<file path="src/rtl/acker_pwm_multi.sv">
`default_nettype none
// ============================================================================
//  Module   : acker_pwm_multi
//  Brief    : Multi-channel PWM generator sharing one prescaled period
//             counter. Duty writes land in shadow registers and are copied
//             into the active set together at the period boundary.
//  Revision : 1.0 - initial release
// ============================================================================
module acker_pwm_multi #(
   parameter int WIDTH      = 8,
   parameter int CHANNELS   = 4,
   parameter int CH_W       = 2,
   parameter int PRESCALE_W = 8
) (
   input  logic                  clock,
   input  logic                  reset,
   input  logic [PRESCALE_W-1:0] prescale,
   input  logic [CHANNELS-1:0]   power,
   input  logic                  wr_valid,
   output logic                  wr_ready,
   input  logic [CH_W-1:0]       wr_channel,
   input  logic [WIDTH-1:0]      wr_duty,
   output logic [CHANNELS-1:0]   pending,
   output logic                  period_end,
   output logic [CHANNELS-1:0]   analogOutput
);

   logic [PRESCALE_W-1:0]              pdiv_q, pdiv_d;
   logic [WIDTH-1:0]                   count_q, count_d;
   logic [CHANNELS-1:0][WIDTH-1:0]     shadow_q, shadow_d;
   logic [CHANNELS-1:0][WIDTH-1:0]     active_q, active_d;
   logic [CHANNELS-1:0]                pending_q, pending_d;
   logic [CHANNELS-1:0]                out_q, out_d;
   logic                               period_end_q;

   logic w_tick;
   logic w_load;
   logic w_wr_fire;

   // Prescaler and period counter; '>=' lets a lowered prescale act at once.
   always_comb begin
      w_tick  = (pdiv_q >= prescale);
      w_load  = w_tick && (count_q == {WIDTH{1'b1}});
      pdiv_d  = w_tick ? '0 : pdiv_q + 1'b1;
      count_d = w_tick ? count_q + 1'b1 : count_q;
   end

   // Writes are refused in the load cycle and while reset is held.
   assign wr_ready  = reset & ~w_load;
   assign w_wr_fire = wr_valid & wr_ready;

   // Per-channel shadow/active bookkeeping and the output compare.
   // An out-of-range channel index matches no channel and is dropped.
   always_comb begin
      shadow_d  = shadow_q;
      active_d  = active_q;
      pending_d = pending_q;
      out_d     = '0;
      for (int i = 0; i < CHANNELS; i++) begin
         if (w_load) begin
            if (pending_q[i]) begin
               active_d[i] = shadow_q[i];
            end
            pending_d[i] = 1'b0;
         end else if (w_wr_fire && (wr_channel == CH_W'(i))) begin
            shadow_d[i]  = wr_duty;
            pending_d[i] = 1'b1;
         end
         out_d[i] = (active_q[i] > count_q) & power[i];
      end
   end

   // State register; reset clears everything including un-loaded shadows.
   always_ff @(posedge clock or negedge reset) begin
      if (!reset) begin
         pdiv_q       <= '0;
         count_q      <= '0;
         shadow_q     <= '0;
         active_q     <= '0;
         pending_q    <= '0;
         out_q        <= '0;
         period_end_q <= 1'b0;
      end else begin
         pdiv_q       <= pdiv_d;
         count_q      <= count_d;
         shadow_q     <= shadow_d;
         active_q     <= active_d;
         pending_q    <= pending_d;
         out_q        <= out_d;
         period_end_q <= w_load;
      end
   end

   assign pending      = pending_q;
   assign period_end   = period_end_q;
   assign analogOutput = out_q;

endmodule
`default_nettype wire

</file>
<file path="config.mk">
export PLATFORM = ihp-sg13g2
export DESIGN_NAME = acker_pwm_multi
export DESIGN_NICKNAME = d
export VERILOG_FILES = /design/src/rtl/acker_pwm_multi.sv
export SDC_FILE = /design/constraint.sdc
export NUM_CORES = 1
export LEC_CHECK = 0
export ABC_AREA = 1
export BUFFER_PORTS_ARGS = -buffer_cell sg13g2_buf_2
export CORE_UTILIZATION = 35
export CTS_BUF_LIST = sg13g2_buf_16
export DETAILED_ROUTE_END_ITERATION = 12
export PLACE_DENSITY = 0.57
export SETUP_SLACK_MARGIN = 0.02
export SYNTH_ARGS = -nofsm -noshare
export SYNTH_HDL_FRONTEND = slang
export SYNTH_SLANG_ARGS = --single-unit
export TNS_END_PERCENT = 20
</file>
<file path="constraint.sdc">
create_clock -name clock -period 1.4 [get_ports clock]
set_clock_uncertainty 0.1 [all_clocks]
set_input_delay 0.28 -clock clock [delete_from_list [all_inputs] [get_ports clock]]
set_output_delay 0.28 -clock clock [all_outputs]
set_load 0.01 [all_outputs]
</file>
## Yosys cells after proc, flatten, opt, wreduce, memory -nomap -nowiden

Cells that the tools add are included.

| storage, ports and cells | value |
|---|---|
| bits in registers | 89 |
| bits in latches | 0 |
| bits in writable memories | 0 |
| bits in read-only memories | 0 |
| input port bits | 25 |
| output and inout bits | 10 |
| word-level logic and storage cells | 61 |
| memories kept | 0 |

| operators by class | value |
|---|---|
| $add $sub $neg | 2 |
| multiply operators | 0 |
| div/mod/pow operators | 0 |
| order comparisons | 5 |
| eq/ne operators | 4 |
| shift operators | 0 |
| mux-type cells | 9 |
| bitwise gates (word level) | 7 |
| reduce and logical (&&, ||, !) cells | 18 |

Operators by type and width:

| operator | count |
|---|---|
| greater-than comparator 8 bit | 4 |
| adder 8 x 1 -> 8 bit (second input constant) | 2 |
| AND reduction 2 bit | 8 |
| == test 8 bit (second input constant) | 1 |
| >= comparator 8 bit | 1 |
| two-way mux 1 bit | 8 |
| two-way mux 8 bit | 1 |
| nonzero test 2 bit | 4 |
| AND 1 bit | 6 |
| logical AND 1 bit | 5 |
| == test 2 bit (second input constant) | 2 |
| == test 2 x 1 -> 1 bit (second input constant) | 1 |
| zero test 2 bit | 1 |
| NOT 1 bit | 1 |

## Depth between registers and ports, before layout

| logic depth | value |
|---|---|
| depth in word-level cells | 8 |
| gate-level depth with buffers | 16 |
| mapped depth without buffers | 15 |

## Worst setup path after synthesis

No wires, ideal clock.

| timing | value |
|---|---|
| kind | in2reg |
| start point | input prescale[3] |
| end point | register shadow_q[10] (netlist name) |
| setup time | 118 ps |
| arrival time | 1,193 ps |
| required time | 1,182 ps |
| setup slack | -11 ps |
| cell stages on the path | 15 |
| path buffers | 1 |
| cells stage by stage | inv_2 -> nor2_2 -> nor2_1 -> nor2_1 -> nand2_1 -> nand2_1 -> nand2_2 -> nand2_2 -> nand2_2 -> nand2_2 -> nand3_1 -> buf_4 -> nor3_2 -> nand2_1 -> nand2_1 |

| on the way | value |
|---|---|
| cells in the longest elaborated chain, start to end | 7 |

RTL lines:

| item | RTL line | RTL |
|---|---|---|
| from (decl) | 17 | `input logic [PRESCALE_W-1:0] prescale,` |
| >= comparator 8 bit * | 42 | `w_tick = (pdiv_q >= prescale);` |
| logical AND 1 bit * | 43 | `w_load = w_tick && (count_q == {WIDTH{1'b1}});` |
| NOT 1 bit (no line) * | n/a |  |
| AND 1 bit | 49 | `assign wr_ready = reset & ~w_load;` |
| AND 1 bit | 50 | `assign w_wr_fire = wr_valid & wr_ready;` |
| logical AND 1 bit | 65 | `end else if (w_wr_fire && (wr_channel == CH_W'(i))) begin` |
| AND reduction 2 bit (no line) * | n/a |  |
| to (signal assigned) | 86 | `shadow_q <= shadow_d;` |
| to (decl) | 30 | `logic [CHANNELS-1:0][WIDTH-1:0] shadow_q, shadow_d;` |

Mark *: on every way between the ends. The rest lies on a longest branch, timed or not.
A chain may end at the register's enable or synchronous reset.

## Worst setup path in the final report

| timing | value |
|---|---|
| start point | register pdiv_q[3] |
| end point | register pending_q[1] (netlist: pending[1]) |

| on the way | value |
|---|---|
| cells in the longest elaborated chain, start to end | 7 |
| elaborated cells between the ends (all ways) | 8 |
| classes of those cells | order compare: 1; mux: 1; bitwise: 3; reduce/logical: 3 |

RTL lines:

| item | RTL line | RTL |
|---|---|---|
| from (decl) | 28 | `logic [PRESCALE_W-1:0] pdiv_q, pdiv_d;` |
| from (signal assigned) | 84 | `pdiv_q <= pdiv_d;` |
| >= comparator 8 bit * | 42 |  |
| logical AND 1 bit * | 43 |  |
| NOT 1 bit (no line) | n/a |  |
| AND 1 bit | 49 |  |
| AND 1 bit | 50 |  |
| logical AND 1 bit | 65 |  |
| nonzero test 2 bit (no line) | n/a |  |
| to (signal assigned) | 88 | `pending_q <= pending_d;` |
| to (decl) | 32 | `logic [CHANNELS-1:0] pending_q, pending_d;` |

Marks and branches as above.

==> results.sh <==
export IMPL_synthCells=449
export IMPL_viasPerCell=5.77
export IMPL_grt_antenna_before_repair=0
export IMPL_critPathKind="flop to flop"
export IMPL_diodes=0
export IMPL_core_area_mm2=0.0210
export IMPL_syn_avg_cell_area_um2=16.7
export IMPL_yosys_top_cells_count="nand2_1, dfrbpq_1, inv_1, nor2_1, a21oi_1"
export IMPL_fin_ws_ps=-91.3
export IMPL_dr_pass1_iters=5
export IMPL_start_kind="flop"
export IMPL_arrival_ps=1490
export IMPL_grt_overflow=0
export IMPL_slew_headroom_pct=90.4
export IMPL_grt_pass1_vias=3428
export IMPL_total_power_mw=7.84
export IMPL_status="complete, but fails checks"
export IMPL_power_density_mw_per_mm2=832
export IMPL_synth_nets=474
export IMPL_fin_util_pct=44.9
export IMPL_worstPathMaxFanout=8
export IMPL_path_clk_slew_ps=20
export IMPL_drv_fanout=1
export IMPL_cts_hold_buf=0
export IMPL_synth_top_area_share_pct=58.0
export IMPL_ir_worst_vdd_mv=12.0
export IMPL_drive_above_1_share_pct=24.4
export IMPL_boundaryPins=35
export IMPL_final_nets=586
export IMPL_hold_path_depth=3
export IMPL_cts_sinks=89
export IMPL_yosysWarnings=1
export IMPL_cts_buffers_inserted=17
export IMPL_area_delta_synth_final_pct=25.2
export IMPL_drt_iter0_drc=132
export IMPL_yosys_area_top_type="dfrbpq_1"
export IMPL_crit_required_ps=1400
export IMPL_wl_metal2_um=7730
export IMPL_initial_utilization_pct=35.9
export IMPL_maxCapViolCount=0
export IMPL_drc_errors=0
export IMPL_nFillCells=1269
export IMPL_final_cell_area_mm2=0.00942
export IMPL_violations="fanout limit, setup timing"
export IMPL_leakage_nw=779
export IMPL_dieArea_mm2=0.0330
export IMPL_max_freq_mhz=671
export IMPL_hpwl_um=10800
export IMPL_whs_ps=103
export IMPL_clockBufferDepth=2
export IMPL_fin_crit_ps=1490
export IMPL_routed_wl_metal3_um=6070
export IMPL_hold_path_class="input port to flop"
export IMPL_rsz0062_at_grt="true"
export IMPL_end_kind="flop"
export IMPL_cts_max_level=4
export IMPL_worstMarginPinSlew_ps=242
export IMPL_synth_seq_cells=89
export IMPL_reg2reg_depth=16
export IMPL_synth_area_mm2=0.00752
export IMPL_post_route_period_util_pct=107
export IMPL_place_area_mm2=0.00829
export IMPL_rows=38
export IMPL_tritoncts="done"
export IMPL_io_buffers=34
export IMPL_synth_area_leaders="dfrbpq_1, nand2_1, mux2_1"
export IMPL_hold_violations=0
export IMPL_drv_slew=0
export IMPL_die_w_um=182
export IMPL_fp_dieH_um=182
export IMPL_wl_metal4_um=298
export IMPL_grt_pass1_wl_um=22200
export IMPL_tap_cells=0
export IMPL_wl_um=14100
export IMPL_ys_types=24
export IMPL_grt_max_degree=17
export IMPL_yosysMostFrequentCell="nand2_1"
export IMPL_clock_latency_ps=220
export IMPL_gp_congestion=0.464
export IMPL_grt_usage_pct=6.08
export IMPL_wl_per_cell_um=24.9
export IMPL_setup_violations_final=49
export IMPL_num_vias=3265
export IMPL_seq_area_frac_synth_pct=58.0
export IMPL_cts_root_buf="buf_16"
export IMPL_synth_flop_cell="dfrbpq_1"
export IMPL_drtAntennaViolNets=0
## cells in the final DEF (no fill, tap or decap), types with 11 or more instances in the layout
cell type,netlist,final
nor2b_1,15,15
inv_1,43,49
buf_1,2,49
mux2_1,18,18
nand2_1,120,81
a21oi_1,24,24
nand2_2,10,49
buf_2,1,35
dfrbpq_1,89,85
nand2b_1,15,15
o21ai_1,11,11
buf_16,0,17
a22oi_1,19,19
nor2_1,40,35
## final timing paths
| kind | end | start | slack, ps |
|---|---|---|---|
| setup / recovery | pending[1] | pdiv_q[3] | -90 |
| hold / removal | analogOutput[1] | power[1] | 100 |
| setup reg to reg | pending[1] | pdiv_q[3] | -90 |
| hold reg to reg | shadow_q[25] | shadow_q[25] | 180 |
| max in group asynchronous | shadow_q[23] | reset | 420 |
| min in group asynchronous | active_q[22] | reset | 240 |
## repair_timing
item                                    4_1_cts  5_1_grt
gates resized for setup                       7       47
endpoints found under the setup margin       57       74
setup buffers                                 2        6
pin swaps                                     4       23
## area by class of cell
type	instances	area [um2]	share of cell area, %
Clock buffer	17	771	8.19
Clock inverter	7	38.1	0.405
Inverter	45	265	2.81
Multi-Input combinational cell	307	2970	31.6
Sequential cell	89	4370	46.4
Timing Repair Buffer	101	1000	10.6
## metrics by stage
stage               cells  setup slack, ps  setup TNS [ps]
floorplan             449            -2.01           -63.4
global placement      534             -214          -12430
detailed placement    534             -215          -12290
CTS                   560            -93.9           -3470
global route          566             -212          -10570
finish                566            -91.3           -2360
## where the power goes
group	internal, mW	switching, mW
Combinational	0.478	0.645
Clock	1.76	0.797
Sequential	3.98	0.178
Total	6.22	1.62
## sequential cells by signal, indices dropped and copies added (netlist names)
| signal | cells |
|---|---|
| shadow_q | 32 |
| period_end | 1 |
| pending | 4 |
| analogOutput | 4 |
| pdiv_q | 8 |
| count_q | 8 |
| active_q | 32 |
## cells by family after synthesis
family	count (synthesis)	synth area share [%]
DFF	89	58.0
xor gates and xnor gates	8	1.54
AOI/OAI and AO/OA	56	7.30
and+or+nand+nor	225	24.2
muxes	18	4.34
buffers and inverters	53	4.59
## routing by layer
metal | share of wire, % | global-route usage [%] | vias up
Metal1 | - | - | 1749
Metal4 | 2.1 | 0 | 2
Metal5 | 0.085 | 0 | -
Metal2 | 55 | 15.7 | 1472
Metal3 | 43 | 9.37 | 42
## worst max-delay path: stages, from the launching register on
cell and delay [ps]:
dfrbpq_2 180, nor2_2 60, nor2_2 50, nor2_2 70
nand2_2 50, nand2_2 30, nand2_2 50, nand2_2 40
nand2_2 50, nand2_2 60, buf_8 80, nand3_1 70
buf_4 110, nor3_2 150, buf_8 130, nor2b_1 40
nor2b_1 40
Note: power is estimated with default switching activity, not from simulation.
